<file path="config.mk">
export PLATFORM = asap7
export DESIGN_NAME = ro_meas_ctrl_flat
export DESIGN_NICKNAME = d
export VERILOG_FILES = /design/src/rtl/ro_meas_ctrl_if.sv /design/src/rtl/ro_meas_ctrl.sv /design/src/flat_wrapper.sv
export SDC_FILE = /design/constraint.sdc
export NUM_CORES = 1
export LEC_CHECK = 0
export ABC_AREA = 1
export BUFFER_PORTS_ARGS = -buffer_cell BUFx2_ASAP7_75t_R
export CAP_MARGIN = 20
export CORE_MARGIN = 1
export CORE_UTILIZATION = 40
export CORNER = BC
export DETAILED_ROUTE_END_ITERATION = 8
export SLEW_MARGIN = 5
export SYNTH_ARGS = -nofsm -noshare
export SYNTH_HDL_FRONTEND = slang
export SYNTH_SLANG_ARGS = --single-unit
</file>
<file path="constraint.sdc">
# times in ps, capacitances in fF
create_clock -name CLK -period 300 [get_ports CLK]
set_input_delay 30 -clock CLK [delete_from_list [all_inputs] [get_ports CLK]]
set_output_delay 30 -clock CLK [all_outputs]
set_load 5 [all_outputs]
</file>
<file path="src/rtl/ro_meas_ctrl_if.sv">
// rtl/ro_meas_ctrl_if.sv - request, oscillator and result signals of the ring-oscillator measurement controller
interface ro_meas_ctrl_if #(
  parameter int CHANNELS = 4,
  parameter int CNT_W    = 16,
  parameter int WIN_W    = 16,
  parameter int CH_W     = (CHANNELS > 1) ? $clog2(CHANNELS) : 1
);
  logic                START;
  logic [CH_W-1:0]     CH_SEL;
  logic [WIN_W-1:0]    WINDOW;
  logic [CHANNELS-1:0] RO_IN;
  logic [CHANNELS-1:0] EN_VCO;
  logic                BUSY;
  logic [CNT_W-1:0]    CNT;
  logic [CH_W-1:0]     CH_OUT;
  logic                OVF;
  logic                CNT_VALID;
  logic                CNT_READY;

  modport master (
    output START, CH_SEL, WINDOW, RO_IN, CNT_READY,
    input  EN_VCO, BUSY, CNT, CH_OUT, OVF, CNT_VALID
  );

  modport slave (
    input  START, CH_SEL, WINDOW, RO_IN, CNT_READY,
    output EN_VCO, BUSY, CNT, CH_OUT, OVF, CNT_VALID
  );
endinterface

</file>
<file path="src/rtl/ro_meas_ctrl.sv">
// rtl/ro_meas_ctrl.sv - enables one ring oscillator, lets it settle, counts its edges over a window
module ro_meas_ctrl #(
  parameter int CHANNELS    = 4,
  parameter int CNT_W       = 16,
  parameter int WIN_W       = 16,
  parameter int SETTLE_CYC  = 8,
  parameter int SYNC_STAGES = 2
) (
  input logic         CLK,
  input logic         RSTN,
  ro_meas_ctrl_if.slave bus
);
  localparam int CH_W = (CHANNELS > 1) ? $clog2(CHANNELS) : 1;
  localparam int ST_W = $clog2(SETTLE_CYC + 1);
  localparam logic [CNT_W-1:0] CNT_MAX = '1;

  typedef enum logic [1:0] {IDLE, SETTLE, COUNT, HOLD} state_t;

  state_t state_q, state_d;

  logic [SYNC_STAGES-1:0][CHANNELS-1:0] sync_q;
  logic [CHANNELS-1:0] prev_q;
  logic [CH_W-1:0]     ch_q, ch_out_q;
  logic [WIN_W-1:0]    win_q, win_cnt_q;
  logic [ST_W-1:0]     settle_cnt_q;
  logic [CNT_W-1:0]    cnt_q;
  logic                ovf_q, valid_q;
  logic                start_ok, settle_done, count_done, rise, vco_on;
  logic [CHANNELS-1:0] en_vco;

  assign start_ok    = bus.START && (int'(bus.CH_SEL) < CHANNELS);
  assign settle_done = (settle_cnt_q == ST_W'(SETTLE_CYC - 1));
  assign count_done  = (win_cnt_q == win_q - WIN_W'(1));
  assign rise        = sync_q[SYNC_STAGES-1][ch_q] & ~prev_q[ch_q];
  assign vco_on      = (state_q == SETTLE) || (state_q == COUNT);

  always_comb begin
    state_d = state_q;
    case (state_q)
      IDLE:    if (start_ok) state_d = SETTLE;
      SETTLE:  if (settle_done) state_d = (win_q != '0) ? COUNT : HOLD;
      COUNT:   if (count_done) state_d = HOLD;
      HOLD:    if (valid_q && bus.CNT_READY) state_d = IDLE;
      default: state_d = IDLE;
    endcase
  end

  always_comb begin
    en_vco = '0;
    for (int i = 0; i < CHANNELS; i++) en_vco[i] = vco_on && (int'(ch_q) == i);
  end

  always_ff @(posedge CLK) begin
    if (!RSTN) begin
      state_q      <= IDLE;
      sync_q       <= '0;
      prev_q       <= '0;
      ch_q         <= '0;
      ch_out_q     <= '0;
      win_q        <= '0;
      win_cnt_q    <= '0;
      settle_cnt_q <= '0;
      cnt_q        <= '0;
      ovf_q        <= 1'b0;
      valid_q      <= 1'b0;
    end else begin
      // Synchronisers run in every state so the selected channel is clean by the end of SETTLE.
      sync_q  <= {sync_q[SYNC_STAGES-2:0], bus.RO_IN};
      prev_q  <= sync_q[SYNC_STAGES-1];
      state_q <= state_d;
      case (state_q)
        IDLE: begin
          if (start_ok) begin
            ch_q         <= bus.CH_SEL;
            win_q        <= bus.WINDOW;
            settle_cnt_q <= '0;
          end
        end
        SETTLE: begin
          settle_cnt_q <= settle_cnt_q + ST_W'(1);
          if (settle_done) begin
            cnt_q     <= '0;
            ovf_q     <= 1'b0;
            win_cnt_q <= '0;
            if (win_q == '0) begin
              valid_q  <= 1'b1;
              ch_out_q <= ch_q;
            end
          end
        end
        COUNT: begin
          win_cnt_q <= win_cnt_q + WIN_W'(1);
          if (rise) begin
            if (cnt_q != CNT_MAX) cnt_q <= cnt_q + CNT_W'(1);
            if (cnt_q >= CNT_MAX - CNT_W'(1)) ovf_q <= 1'b1;
          end
          if (count_done) begin
            valid_q  <= 1'b1;
            ch_out_q <= ch_q;
          end
        end
        HOLD: begin
          if (bus.CNT_READY) valid_q <= 1'b0;
        end
        default: ;
      endcase
    end
  end

  assign bus.EN_VCO    = en_vco;
  assign bus.BUSY      = (state_q != IDLE);
  assign bus.CNT       = cnt_q;
  assign bus.CH_OUT    = ch_out_q;
  assign bus.OVF       = ovf_q;
  assign bus.CNT_VALID = valid_q;
endmodule

</file>
<file path="src/flat_wrapper.sv">
// flat-port wrapper written by rule: the top's interface ports become plain ports
module ro_meas_ctrl_flat 
#(
  parameter int CHANNELS    = 4,
  parameter int CNT_W       = 16,
  parameter int WIN_W       = 16,
  parameter int SETTLE_CYC  = 8,
  parameter int SYNC_STAGES = 2
)
  (CLK, RSTN, bus_START, bus_CH_SEL, bus_WINDOW, bus_RO_IN, bus_CNT_READY, bus_EN_VCO, bus_BUSY, bus_CNT, bus_CH_OUT, bus_OVF, bus_CNT_VALID);
  ro_meas_ctrl_if #(.CHANNELS(CHANNELS), .CNT_W(CNT_W), .WIN_W(WIN_W)) bus_i ();
  input logic CLK;
  input logic RSTN;
  input wire logic [$bits(bus_i.START)-1:0] bus_START;
  input wire logic [$bits(bus_i.CH_SEL)-1:0] bus_CH_SEL;
  input wire logic [$bits(bus_i.WINDOW)-1:0] bus_WINDOW;
  input wire logic [$bits(bus_i.RO_IN)-1:0] bus_RO_IN;
  input wire logic [$bits(bus_i.CNT_READY)-1:0] bus_CNT_READY;
  output wire logic [$bits(bus_i.EN_VCO)-1:0] bus_EN_VCO;
  output wire logic [$bits(bus_i.BUSY)-1:0] bus_BUSY;
  output wire logic [$bits(bus_i.CNT)-1:0] bus_CNT;
  output wire logic [$bits(bus_i.CH_OUT)-1:0] bus_CH_OUT;
  output wire logic [$bits(bus_i.OVF)-1:0] bus_OVF;
  output wire logic [$bits(bus_i.CNT_VALID)-1:0] bus_CNT_VALID;
  assign bus_i.START = bus_START;
  assign bus_i.CH_SEL = bus_CH_SEL;
  assign bus_i.WINDOW = bus_WINDOW;
  assign bus_i.RO_IN = bus_RO_IN;
  assign bus_i.CNT_READY = bus_CNT_READY;
  assign bus_EN_VCO = bus_i.EN_VCO;
  assign bus_BUSY = bus_i.BUSY;
  assign bus_CNT = bus_i.CNT;
  assign bus_CH_OUT = bus_i.CH_OUT;
  assign bus_OVF = bus_i.OVF;
  assign bus_CNT_VALID = bus_i.CNT_VALID;
  ro_meas_ctrl #(.CHANNELS(CHANNELS), .CNT_W(CNT_W), .WIN_W(WIN_W), .SETTLE_CYC(SETTLE_CYC), .SYNC_STAGES(SYNC_STAGES)) u_core (.CLK(CLK), .RSTN(RSTN), .bus(bus_i));
endmodule
</file>
<file path="asap7_excerpts/config.mk">
# Excerpt of asap7/config.mk
# The design's config.mk overrides what is set with ?=.
export DONT_USE_CELLS          = *x1p*_ASAP7* *xp*_ASAP7*
export DONT_USE_CELLS          += SDF* ICG*
export IO_PLACER_H             ?= M4
export IO_PLACER_V             ?= M5
export MIN_ROUTING_LAYER       ?= M2
export MIN_CLK_ROUTING_LAYER   ?= M4
export MAX_ROUTING_LAYER       ?= M7
</file>
<file path="asap7_excerpts/tech.lef">
# Excerpt of asap7/lef/asap7_tech_1x_201209.lef
LAYER M1
  TYPE ROUTING ;
  DIRECTION VERTICAL ;
  PITCH 0.036 ;
  WIDTH 0.018 ;
END M1
LAYER M2
  TYPE ROUTING ;
  DIRECTION HORIZONTAL ;
  WIDTH 0.018 ;
  PITCH 0.045 0.036 ;
END M2
LAYER M3
  TYPE ROUTING ;
  DIRECTION VERTICAL ;
  PITCH 0.036 ;
  WIDTH 0.018 ;
END M3
LAYER M4
  TYPE ROUTING ;
  DIRECTION HORIZONTAL ;
  PITCH 0.048 ;
  WIDTH 0.024 ;
END M4
LAYER M5
  TYPE ROUTING ;
  DIRECTION VERTICAL ;
  PITCH 0.048 ;
  WIDTH 0.024 ;
END M5
LAYER M6
  TYPE ROUTING ;
  DIRECTION HORIZONTAL ;
  PITCH 0.064 ;
  WIDTH 0.032 ;
END M6
LAYER M7
  TYPE ROUTING ;
  DIRECTION VERTICAL ;
  PITCH 0.064 ;
  WIDTH 0.032 ;
  TYPE ROUTING ;
  DIRECTION VERTICAL ;
END M7
# Excerpt of asap7/lef/asap7sc7p5t_28_R_1x_220121a.lef
SITE asap7sc7p5t
  CLASS CORE ;
  SIZE 0.054 BY 0.270 ;
END asap7sc7p5t
</file>
<file path="asap7_excerpts/setRC.tcl">
# Excerpt of asap7/setRC.tcl
# kohm/um and fF/um, for estimates until the routed wires are extracted.
set_layer_rc -layer M2 -resistance 4.62311E-02 -capacitance 1.84542E-01
set_layer_rc -layer M3 -resistance 3.63251E-02 -capacitance 1.53955E-01
set_layer_rc -layer M4 -resistance 2.03083E-02 -capacitance 1.89434E-01
set_layer_rc -layer M5 -resistance 1.93005E-02 -capacitance 1.71593E-01
set_layer_rc -layer M6 -resistance 1.18619E-02 -capacitance 1.76146E-01
set_layer_rc -layer M7 -resistance 1.25311E-02 -capacitance 1.47030E-01
set_wire_rc -signal -resistance 3.23151E-02 -capacitance 1.73323E-01
set_wire_rc -clock -resistance 5.13971E-02 -capacitance 1.44549E-01
</file>
<file path="asap7_excerpts/cells.lib">
/* An excerpt, not the whole library; the values are those that the flow read. It holds, for a
   selection of cell families, the type with the most total area after synthesis (run 1). Some cells
   of the worst setup path after synthesis (run 1) are included. Some of that path's arcs have their
   delay table, with only the index points near the path's slews and loads. Where several tables fit
   an arc's edges, the slowest sets its delay; tables that set no delay on this path are left out.
   The other tables are samples, cut to their first index points. Units and nominal conditions, the
   same in each file, are given once. Everything else is left out. */
/* asap7/lib/NLDM/asap7sc7p5t_AO_RVT_FF_nldm_211120.lib.gz */
library (asap7sc7p5t_AO_RVT_FF_nldm_211120) {
  delay_model : table_lookup;
  capacitive_load_unit (1,ff);
  leakage_power_unit : "1pW";
  time_unit : "1ps";
  voltage_unit : "1V";
  input_threshold_pct_fall : 50;
  input_threshold_pct_rise : 50;
  nom_temperature : 0;
  nom_voltage : 0.77;
  output_threshold_pct_fall : 50;
  output_threshold_pct_rise : 50;
  slew_lower_threshold_pct_fall : 10;
  slew_lower_threshold_pct_rise : 10;
  slew_upper_threshold_pct_fall : 90;
  slew_upper_threshold_pct_rise : 90;
  operating_conditions (PVT_0P77V_0C) {
    process : 1;
    temperature : 0;
    voltage : 0.77;
  }
  lu_table_template (delay_template_7x7_x1) {
    variable_1 : input_net_transition;
    variable_2 : total_output_net_capacitance;
  }
  cell (AOI21x1_ASAP7_75t_R) {
    area : 0.11664;
    pin (Y) {
      direction : output;
      function : "(!A1 * !B) + (!A2 * !B)";
      max_capacitance : 23.04;
      timing () {
        related_pin : "B";
        timing_sense : negative_unate;
        timing_type : combinational;
        when : "(A1 * !A2)";
        cell_rise (delay_template_7x7_x1) {
          index_1 ("10, 20, 40");
          index_2 ("0.36, 0.72, 1.44");
          values ( \
            "8.05003, 9.04459, 10.9626", \
            "10.1169, 11.4443, 13.8547", \
            "12.9424, 14.6526, 17.8209" \
          );
        }
      }
    }
    pin (A1) {
      direction : input;
      capacitance : 1.23979;
    }
    pin (A2) {
      direction : input;
      capacitance : 1.08977;
    }
    pin (B) {
      direction : input;
      capacitance : 1.24162;
    }
  }
}
/* asap7/lib/NLDM/asap7sc7p5t_OA_RVT_FF_nldm_211120.lib.gz */
library (asap7sc7p5t_OA_RVT_FF_nldm_211120) {
  lu_table_template (delay_template_7x7_x1) {
    variable_1 : input_net_transition;
    variable_2 : total_output_net_capacitance;
  }
  power_lut_template (power_template_7x7_x1) {
    variable_1 : input_transition_time;
    variable_2 : total_output_net_capacitance;
  }
  cell (OA21x2_ASAP7_75t_R) {
    area : 0.10206;
    leakage_power () {
      value : 118.393;
    }
    pin (Y) {
      direction : output;
      function : "(A1 * B) + (A2 * B)";
      max_capacitance : 92.16;
      internal_power () {
        related_pin : "B";
        when : "(!A1 * A2)";
        rise_power (power_template_7x7_x1) {
          index_1 ("5, 10, 20");
          index_2 ("1.44, 2.88");
          values ( \
            "0.2211, 0.231332", \
            "0.215092, 0.224645", \
            "0.210249, 0.217085" \
          );
        }
      }
    }
    pin (A1) {
      direction : input;
      capacitance : 0.618357;
    }
    pin (A2) {
      direction : input;
      capacitance : 0.64849;
    }
    pin (B) {
      direction : input;
      capacitance : 0.636321;
    }
  }
  cell (OAI21x1_ASAP7_75t_R) {
    area : 0.11664;
    pin (Y) {
      direction : output;
      function : "(!A1 * !A2) + (!B)";
      max_capacitance : 46.08;
      timing () {
        related_pin : "A2";
        timing_sense : negative_unate;
        timing_type : combinational;
        cell_rise (delay_template_7x7_x1) {
          index_1 ("5, 10, 20");
          index_2 ("5.76, 11.52");
          values ( \
            "20.5259, 35.1274", \
            "21.754, 36.3768", \
            "24.1873, 38.8103" \
          );
        }
      }
    }
    pin (A1) {
      direction : input;
      capacitance : 1.23921;
    }
    pin (A2) {
      direction : input;
      capacitance : 1.07892;
    }
    pin (B) {
      direction : input;
      capacitance : 1.37889;
    }
  }
}
/* asap7/lib/NLDM/asap7sc7p5t_SIMPLE_RVT_FF_nldm_211120.lib.gz */
library (asap7sc7p5t_SIMPLE_RVT_FF_nldm_250407) {
  lu_table_template (delay_template_7x7) {
    variable_1 : input_net_transition;
    variable_2 : total_output_net_capacitance;
  }
  cell (AND2x2_ASAP7_75t_R) {
    area : 0.08748;
    pin (Y) {
      direction : output;
      function : "(A * B)";
      max_capacitance : 92.16;
      timing () {
        related_pin : "A";
        timing_sense : positive_unate;
        timing_type : combinational;
        cell_fall (delay_template_7x7) {
          index_1 ("20, 40");
          index_2 ("1.44, 2.88");
          values ( \
            "19.8157, 22.0731", \
            "25.0816, 27.4386" \
          );
        }
      }
    }
    pin (A) {
      direction : input;
      capacitance : 0.565527;
    }
    pin (B) {
      direction : input;
      capacitance : 0.577011;
    }
  }
  cell (NAND2x1_ASAP7_75t_R) {
    area : 0.08748;
    cell_leakage_power : 73.0228;
    leakage_power () {
      value : 73.0228;
    }
    pin (Y) {
      direction : output;
      function : "(!A) + (!B)";
      max_capacitance : 46.08;
    }
    pin (A) {
      direction : input;
      capacitance : 1.07898;
    }
    pin (B) {
      direction : input;
      capacitance : 1.08055;
    }
  }
  cell (NAND3x1_ASAP7_75t_R) {
    area : 0.16038;
    pin (Y) {
      direction : output;
      function : "(!A) + (!B) + (!C)";
      max_capacitance : 46.08;
      timing () {
        related_pin : "B";
        timing_sense : negative_unate;
        timing_type : combinational;
        cell_fall (delay_template_7x7) {
          index_1 ("5, 10, 20, 40");
          index_2 ("0.72, 1.44");
          values ( \
            "6.46489, 7.92245", \
            "7.39257, 9.00735", \
            "8.5827, 10.4548", \
            "9.99631, 12.3912" \
          );
        }
      }
    }
    pin (A) {
      direction : input;
      capacitance : 1.42068;
    }
    pin (B) {
      direction : input;
      capacitance : 1.38196;
    }
    pin (C) {
      direction : input;
      capacitance : 1.33341;
    }
  }
  cell (NOR2x1_ASAP7_75t_R) {
    area : 0.08748;
    cell_leakage_power : 45.8729;
    leakage_power () {
      value : 45.8729;
    }
    pin (Y) {
      direction : output;
      function : "(!A * !B)";
      max_capacitance : 46.08;
      timing () {
        related_pin : "A";
        timing_sense : negative_unate;
        timing_type : combinational;
        cell_fall (delay_template_7x7) {
          index_1 ("10, 20, 40, 80");
          index_2 ("0.72, 1.44, 2.88, 5.76, 11.52");
          values ( \
            "8.47459, 10.2766, 13.7406, 20.5226, 33.9263", \
            "10.7685, 13.0528, 16.8839, 23.7075, 37.1277", \
            "13.8616, 16.8677, 21.8466, 29.9675, 43.6113", \
            "18.0619, 21.9238, 28.4973, 39.1519, 55.9191" \
          );
        }
      }
    }
    pin (A) {
      direction : input;
      capacitance : 1.08944;
    }
    pin (B) {
      direction : input;
      capacitance : 1.10419;
    }
  }
}
/* asap7/lib/NLDM/asap7sc7p5t_SEQ_RVT_FF_nldm_220123.lib */
library (asap7sc7p5t_SEQ_RVT_FF_nldm_220123) {
  lu_table_template (delay_template_7x7) {
    variable_1 : input_net_transition;
    variable_2 : total_output_net_capacitance;
  }
  power_lut_template (passive_power_template_7x1) {
    variable_1 : input_transition_time;
  }
  cell (DFFHQNx1_ASAP7_75t_R) {
    area : 0.2916;
    leakage_power () {
      value : 150.698;
    }
    pin (QN) {
      direction : output;
      function : "IQN";
      max_capacitance : 46.08;
      timing () {
        related_pin : "CLK";
        timing_sense : non_unate;
        timing_type : rising_edge;
        cell_fall (delay_template_7x7) {
          index_1 ("5, 10");
          index_2 ("1.44, 2.88, 5.76");
          values ( \
            "35.789, 41.5655, 50.4255", \
            "37.3171, 43.095, 51.954" \
          );
        }
      }
    }
    pin (CLK) {
      direction : input;
      capacitance : 0.52201;
      internal_power () {
        when : "(!D * !QN)";
        fall_power (passive_power_template_7x1) {
          index_1 ("5, 10, 20");
          values ( \
            "0.729938, 0.724046, 0.718802" \
          );
        }
      }
    }
    pin (D) {
      direction : input;
      capacitance : 0.62135;
    }
    ff (IQN,IQNN) {
      clocked_on : "CLK";
      next_state : "!D";
    }
  }
}
</file>
Cells and area after synthesis (run 1), for the excerpt's cell types
{"lib_cell": "DFFHQNx1", "n": 72, "area_um2": 20.995}
{"lib_cell": "OA21x2", "n": 44, "area_um2": 4.491}
{"lib_cell": "NAND2x1", "n": 48, "area_um2": 4.199}
{"lib_cell": "NOR2x1", "n": 43, "area_um2": 3.762}
{"lib_cell": "AOI21x1", "n": 21, "area_um2": 2.449}
{"lib_cell": "OAI21x1", "n": 20, "area_um2": 2.333}
{"lib_cell": "AND2x2", "n": 19, "area_um2": 1.662}
{"lib_cell": "NAND3x1", "n": 9, "area_um2": 1.443}
{"lib_cell": "types not in the excerpt (23)", "n": 209, "area_um2": 17.686}
{"lib_cell": "total", "n": 485, "area_um2": 59.020}

Slew, load and delay along the worst setup path after synthesis (run 1)
Ideal clock, no wire load.
{"block": "synth_launch", "kind": "register -> register", "launch_clk_at_ps": 0.0}
{"lib_cell": "DFFHQNx1", "arc": "CLK -> QN", "edges": "rise -> fall", "input_transition_ps": 0.0, "fanout": 4, "load_cap_fF": 4.41, "cell_delay_ps": 44.7, "out_arrival_ps": 44.7}
{"lib_cell": "NAND2x1", "arc": "A -> Y", "edges": "fall -> rise", "input_transition_ps": 31.9, "fanout": 3, "load_cap_fF": 3.04, "cell_delay_ps": 22.9, "out_arrival_ps": 67.6}
{"lib_cell": "NOR2x1", "arc": "A -> Y", "edges": "rise -> fall", "input_transition_ps": 27.9, "fanout": 3, "load_cap_fF": 4.60, "cell_delay_ps": 23.2, "out_arrival_ps": 90.8}
{"lib_cell": "NAND2x1", "arc": "A -> Y", "edges": "fall -> rise", "input_transition_ps": 30.2, "fanout": 2, "load_cap_fF": 2.18, "cell_delay_ps": 19.6, "out_arrival_ps": 110.4}
{"lib_cell": "NOR2x1", "arc": "B -> Y", "edges": "rise -> fall", "input_transition_ps": 22.9, "fanout": 2, "load_cap_fF": 2.17, "cell_delay_ps": 14.1, "out_arrival_ps": 124.5}
{"lib_cell": "AOI21x1", "arc": "A2 -> Y", "edges": "fall -> rise", "input_transition_ps": 17.6, "fanout": 1, "load_cap_fF": 1.05, "cell_delay_ps": 11.1, "out_arrival_ps": 135.6}
{"lib_cell": "NOR2x1", "arc": "A -> Y", "edges": "rise -> fall", "input_transition_ps": 14.4, "fanout": 1, "load_cap_fF": 1.24, "cell_delay_ps": 10.9, "out_arrival_ps": 146.6}
{"lib_cell": "AOI21x1", "arc": "B -> Y", "edges": "fall -> rise", "input_transition_ps": 12.2, "fanout": 1, "load_cap_fF": 1.38, "cell_delay_ps": 11.4, "out_arrival_ps": 158.0}
{"lib_cell": "NAND3x1", "arc": "B -> Y", "edges": "rise -> fall", "input_transition_ps": 14.7, "fanout": 1, "load_cap_fF": 1.08, "cell_delay_ps": 8.8, "out_arrival_ps": 166.8}
{"lib_cell": "OAI21x1", "arc": "A2 -> Y", "edges": "fall -> rise", "input_transition_ps": 11.6, "fanout": 4, "load_cap_fF": 5.79, "cell_delay_ps": 22.2, "out_arrival_ps": 189.0}
{"lib_cell": "NAND3x1", "arc": "A -> Y", "edges": "rise -> fall", "input_transition_ps": 39.0, "fanout": 3, "load_cap_fF": 2.71, "cell_delay_ps": 16.4, "out_arrival_ps": 205.4}
{"lib_cell": "AND2x2", "arc": "A -> Y", "edges": "fall -> fall", "input_transition_ps": 23.7, "fanout": 1, "load_cap_fF": 2.11, "cell_delay_ps": 21.8, "out_arrival_ps": 227.3}
{"lib_cell": "NOR2x2", "arc": "A -> Y", "edges": "fall -> rise", "input_transition_ps": 9.2, "fanout": 1, "load_cap_fF": 0.62, "cell_delay_ps": 6.7, "out_arrival_ps": 234.0}
{"block": "synth_path_end", "arrival_time_ps": 234.0, "required_time_ps": 284.7, "setup_slack_ps": 50.7}

==> results.yml, run 1 <==
run_status:
  status: "completed"
synthesis:
  yosys.cell_count.top_type: "INVx1"
  ys_seq_area_frac: 0.356
  synth-simple-area-share: 0.298
  syn_area_per_cell_sq_um: 0.122
  synth_flop_cell: "DFFHQNx1"
  synth_top_cells_by_count: "INVx1 (82), DFFHQNx1 (72), NAND2x1 (48)"
  synthArstFlopShare: 0
  syn_area_sq_um: 59.0
  synth_nets: 511
  synthCells: 485
  synthAdderAreaFrac: 0
  synth_comb_area_leader: "simple AND/OR/NAND/NOR gates"
  synth-seq-cells: 72
  synth_xor_area_frac: 0.0521
  ys_top_cells_by_area: "DFFHQNx1 (36%), OA21x2 (7.6%), NAND2x1 (7.1%), NOR2x1 (6.4%), AND3x1 (6.1%)"
  synth_compound_area_frac: 0.212
  synth_top_cell_by_area: "DFFHQNx1"
  synth_top_area_share: 0.356
  ys_types: 31
  ys_warn_count: 1
global_routing:
  grt_pass1_vias: 4032
  gr-total-overflow: 0
  grt_usage: 0.0693
  grt_start_max_net_pins: 31
  grt_pass1_wl_mm: 1.77
detailed_routing:
  final_antenna_net_count: 0
  drtPass1Iterations: 4
  routed_wl_mm: 1.07
  wire_per_inst_microns: 1.62
  drtIter0Drc: 71
  drt-vias-per-instance: 6.17
  drc_errors: 0
  vias: 4058
sta:
  max_slew.worst_pin.slew_ps: 71.3
  setup_viol: 0
  finalCriticalPeriod_ps: 278
  hold_viol_final: 0
  max_freq_mhz: 3590
  final.setup.worst_slack_ps: 21.6
  max_slew_margin: 0.777
  grt_setup_unrepaired: "no"
  finalMaxSlewViolations: 0
  skew_ps: 3.09
  setup_tns_ps: 0
  period_share: 0.928
critical_path:
  crit_start: "u_core.state_q[0]$_SDFFE_PN0P_"
  start_kind: "register"
  path_max_fanout: 9
  timing.rr.start: "u_core.win_q[4]$_SDFFE_PN0P_"
  cpLargestDelayFamily: "simple AND/OR/NAND/NOR gates"
  setup.worst_path.class: "register to output pin"
  reg2reg_to: "u_core.state_q[1]$_SDFFE_PN0P_"
  rrSetupSlack_ps: 33
  slowest_stage: "DFFHQNx1"
  critPathCaptureType: "output pin"
  crit_buf_inv: 3
  required_ps: 270
  path_cells: "INVx1 -> NOR2x2 -> INVx2 -> NAND2x1 -> AND3x1 -> BUFx2"
  rr_worst_depth: 12
  cp_slowest_stage_delay_ps: 55
  worstPathArrival_ps: 248
cells_and_area:
  area_growth_pct: 16.6
  fin_area_sq_um: 68.8
  nFillCells: 780
  diodes: 0
  drive_above_1_share: 0.344
  final_nets: 591
clocking:
  clock_latency_ps: 48
  tritoncts: "built"
  cts.clk_slew.worst_paths_ps: 18
  cts_buffers: 9
  cts.sinks: 72
  clockRootBuffer: "BUFx4"
  clk_path_buf_depth: 2
  htree_levels: 3
run:
  cap_violations: 0
die:
  io_pins: 51
  die-area_sq_um: 200
  rows: 44
  core_area_sq_um: 144
  die_y_microns: 14.1
  die_w_microns: 14.1
  initial_core_util: 0.411
placed_design:
  numPortBuffers: 50
  dpl_worst_slack_ps: 33.1
  dp_hpwl_microns: 812
  place.gp.congestion: 0.537
  post_dp_cell_area_sq_um: 64.6
power:
  power_density_nw_per_um2: 14000
  leakagePower_nw: 42.7
  vdd_drop_max_mv: 4.08
min_path:
  hold_depth: 3
  hp-class: "input pin to register"
  whs_endpoint: "u_core.win_q[9]$_SDFFE_PN0P_"
  worstHoldStart: "bus_WINDOW[9]"
-- state kept, by name (all words and copies together), names as in the netlist, 2 cells and up --
| signal | cells |
|---|---|
| u_core.bus.CH_OUT | 2 |
| u_core.bus.CNT | 16 |
| u_core.ch_q | 2 |
| u_core.prev_q | 4 |
| u_core.settle_cnt_q | 4 |
| u_core.state_q | 2 |
| u_core.sync_q | 8 |
| u_core.win_cnt_q | 16 |
| u_core.win_q | 16 |
-- repair_timing --
item | 4_1_cts | 5_1_grt
hold buffers | 22 | 4
setup buffers | 0 | 0
endpoints found under the hold margin | 22 | 4
resized for setup | 0 | 0
-- tightest hold or removal path, stage by stage --
cell and delay (ps):
BUFx2 10, BUFx2 12, OA21x2 16
-- worst max-delay path by stage --
| stage | endpoint | cells past startpoint | slack, ps |
|---|---|---|---|
| 2_1_floorplan | u_core.state_q[0]$_SDFFE_PN0P_ | 12 | 51 |
| 3_3_place_gp | u_core.state_q[0]$_SDFFE_PN0P_ | 12 | 36 |
| 3_5_place_dp | u_core.state_q[0]$_SDFFE_PN0P_ | 12 | 33 |
| 4_1_cts | bus_EN_VCO[2] | 6 | 20 |
| 5_1_grt | bus_EN_VCO[2] | 6 | 10 |
| 6_report | bus_EN_VCO[2] | 6 | 22 |
-- cell usage in the layout, fill, tap and decap left out, drive strengths merged, types with 20 or more instances in the layout --
cell,instances
AND3,41
AOI21,21
BUF,94
NOR2,48
INV,88
OA21,44
DFFHQN,72
NAND2,54
OAI21,20
AO21,20
-- final cells by class --
| type | instances | area, sq um | area share |
|---|---|---|---|
| timing repair buffer | 82 | 6.07 | 0.0882 |
| inverter | 84 | 3.70 | 0.0538 |
| sequential | 72 | 21.0 | 0.305 |
| tap | 88 | 2.57 | 0.0373 |
| clock buffer | 12 | 1.91 | 0.0278 |
| multi-input combinational | 316 | 33.2 | 0.483 |
| clock inverter | 4 | 0.350 | 0.00509 |
-- logic make-up after synthesis --
kind of cell | Yosys count
and+or+nand+nor | 182
AOI/OAI and AO/OA | 115
buffers and inverters | 97
DFF | 72
xor gates and xnor gates | 19
-- metrics by stage --
step	hold slack, ps	util	cells	total power [mW]
6_report	6.95	0.479	658	0.960
5_1_grt	3.52	0.479	658	0.989
4_1_cts	1.59	0.477	654	0.967
3_5_place_dp	33.1	0.450	616	0.648
3_3_place_gp	33.0	0.450	616	0.648
2_1_floorplan	32.2	-	485	0.622
-- where the power goes --
part | total [mW] | switching (mW) | internal, mW
clock | 0.319 | 0.143 | 0.177
sequential | 0.402 | 0.0195 | 0.382
combinational | 0.239 | 0.128 | 0.111
-- routing by layer --
layer / GRT usage / routed length (microns) / vias up
M3: 0.138 / 522 / 144
M1: - / - / 1719
M2: 0.150 / 439 / 2163
M6: 0 / 0 / 0
M4: 0.0334 / 81 / 32
M7: 0 / 0 / -
M5: 0.0158 / 21 / 0
Note: power is estimated with default switching activity, not from simulation.
==> inputs of run 2 (changes only) <==
--- a/config.mk
+++ b/config.mk
@@ -12,6 +12,7 @@
 export CORE_UTILIZATION = 40
 export CORNER = BC
 export DETAILED_ROUTE_END_ITERATION = 8
+export GPL_TIMING_DRIVEN = 0
 export SLEW_MARGIN = 5
 export SYNTH_ARGS = -nofsm -noshare
 export SYNTH_HDL_FRONTEND = slang
==> constraint.sdc (replaced) <==
# times in ps, capacitances in fF
create_clock -name CLK -period 240 [get_ports CLK]
set_input_delay 24 -clock CLK [delete_from_list [all_inputs] [get_ports CLK]]
set_output_delay 24 -clock CLK [all_outputs]
set_load 5 [all_outputs]
==> run 2 against run 1 <==
The run now ends with setup timing unresolved; critical path depth rose by 8; via count rose by 7.5%; combinational power rose by 47%; setup slack lost 35 ps; clock-buffer cell count decreased by 3; final cell count rose by 8.5%; utilization is 3.7 points higher; die area unchanged; power is 23% higher; wire length increased by 11%; largest cell class unchanged; highest routed layer unchanged.
==> results.yml, run 2 (synthesis gave the netlist of run 1 again) <==
run_status:
  status: "finished with violations"
  violations: "setup timing"
critical_path:
  worstPathArrival_ps: 291
  start_kind: "register"
  critPathCaptureType: "register"
  cp_slowest_stage_delay_ps: 47
  setup.worst_path.class: "register to register"
  path_max_fanout: 6
  cpLargestDelayFamily: "simple AND/OR/NAND/NOR gates"
  crit_buf_inv: 1
  slowest_stage: "DFFHQNx1"
  required_ps: 278
  path_cells: "NAND2x2 -> NOR2x2 -> NAND2x2 -> NOR2x2 -> NAND2x2 -> NAND2x1 -> NAND2x1 -> AOI21x1 -> NAND3x1 -> OAI21x1 -> BUFx3 -> NAND2x1 -> OAI21x1 -> AOI21x1"
detailed_routing:
  wl_m4_microns: 85
  drt-vias-per-instance: 6.11
  m2_length_microns: 496
  routed-wl-m3_microns: 574
  drc_errors: 0
  routed_wl_mm: 1.18
  drtIter0Drc: 61
  drtPass1Iterations: 5
  vias: 4362
  wire_per_inst_microns: 1.66
  final_antenna_net_count: 0
cells_and_area:
  diodes: 0
  final_util: 0.516
  seq_area_sq_um: 21.1
  nFillCells: 794
  multi_input_area_sq_um: 33.6
  area_growth_pct: 25.7
  final_common_cell: "BUFx2"
  final_nets: 647
  drive_above_1_share: 0.425
  final_cell_mix: "BUFx2 (102), INVx1 (77), DFFHQNx1 (68)"
sta:
  max_freq_mhz: 3950
  finalCriticalPeriod_ps: 253
  max_slew.worst_pin.slew_ps: 69.6
  hold_viol_final: 0
  skew_ps: 3.03
  setup_viol: 5
  finalMaxSlewViolations: 0
  max_slew_margin: 0.783
  final.setup.worst_slack_ps: -13.1
  period_share: 1.05
  grt_setup_unrepaired: "yes"
die:
  initial_core_util: 0.411
  core_area_sq_um: 144
  die_w_microns: 14.1
  rows: 44
  die_y_microns: 14.1
  die-area_sq_um: 200
  io_pins: 51
run:
  cap_violations: 0
global_routing:
  grt_usage: 0.0769
  gr-total-overflow: 0
  grt_pass1_wl_mm: 1.92
  grt_pass1_vias: 4193
  grt_start_max_net_pins: 17
placed_design:
  numPortBuffers: 50
  dp_hpwl_microns: 870
  dpl_worst_slack_ps: -30.7
  place.gp.congestion: 0.540
power:
  power_mw: 1.18
  power_density_nw_per_um2: 16000
  leakagePower_nw: 47.6
  vdd_drop_max_mv: 3.61
clocking:
  cts.sinks: 72
  clockRootBuffer: "BUFx4"
  cts.clk_slew.worst_paths_ps: 20
  clk_path_buf_depth: 2
  htree_levels: 3
  cts_buffers: 9
  tritoncts: "built"
  clock_latency_ps: 49
min_path:
  hp-class: "input pin to register"
[run 2: cell types whose count changed in the layout (fill, tap and decap cells not counted), moves of 4 or more]
cell	change
DFFHQNx1	-4
DFFHQNx2	+4
INVx1	-5
BUFx2	+26
BUFx3	+27
INVx2	+4
[run 2: per-layer routing]
layer,vias up,track usage,share of wire
M3,179,0.152,0.49
M1,1831,-,-
M5,0,0.0206,0.023
M7,-,0,0
M6,0,0,0
M2,2321,0.174,0.42
M4,31,0.0280,0.072
[run 2: worst paths after layout]
check / startpoint / end / slack, ps / cells after the start
setup / recovery: u_core.win_q[2]$_SDFFE_PN0P_ / u_core.bus.CNT_VALID$_SDFFE_PN0P_ / -13 / 14
hold / removal: bus_WINDOW[1] / u_core.win_q[1]$_SDFFE_PN0P_ / 2 / 3
setup reg to reg: u_core.win_q[2]$_SDFFE_PN0P_ / u_core.bus.CNT_VALID$_SDFFE_PN0P_ / -13 / 14
hold reg to reg: u_core.sync_q[3]$_SDFF_PN0_ / u_core.sync_q[7]$_SDFF_PN0_ / 34 / 1
[run 2: what timing repair did]
| item | CTS | global route |
|---|---|---|
| hold endpoints to repair | 22 | 1 |
| setup buffers | 19 | 13 |
| resized for setup | 12 | 5 |
| hold buffers | 42 | 1 |
| endpoints found under the setup margin | 19 | 18 |
| pin swaps | 11 | 11 |
[run 2: per-stage QoR]
step	std cells	TNS [ps]	area, sq um	hold WS (ps)
CTS	700	-46.9	72.9	0.871
global placement	623	-199	65.2	32.9
global route	714	-78.9	74.2	0.384
floorplan	485	-24.4	59.0	26.2
finish	714	-45.5	74.2	2.50
detailed placement	623	-223	65.2	33.2
[run 2: final cells by class]
| cell class | count | area share |
|---|---|---|
| Buffer | 13 | 0.0151 |
| Clock buffer | 9 | 0.0124 |
| Clock inverter | 7 | 0.0202 |
| Inverter | 84 | 0.0511 |
| Multi-Input combinational cell | 316 | 0.453 |
| Sequential cell | 72 | 0.284 |
| Tap cell | 88 | 0.0346 |
| Timing Repair Buffer | 125 | 0.129 |
[run 2: power breakdown]
group	switching [mW]	internal [mW]	leakage (nW)	total, mW
Sequential	0.0177	0.478	11.9	0.496
Clock	0.214	0.121	1.42	0.335
Combinational	0.181	0.171	34.3	0.352
[run 2: worst register-to-register path: stages (launching register included)]
cell and delay [ps]:
DFFHQNx1 47, NAND2x2 19, NOR2x2 19, NAND2x2 19, NOR2x2 16, NAND2x2 16, NAND2x1 10, NAND2x1 10
AOI21x1 10, NAND3x1 12, OAI21x1 18, BUFx3 21, NAND2x1 9, OAI21x1 9, AOI21x1 10
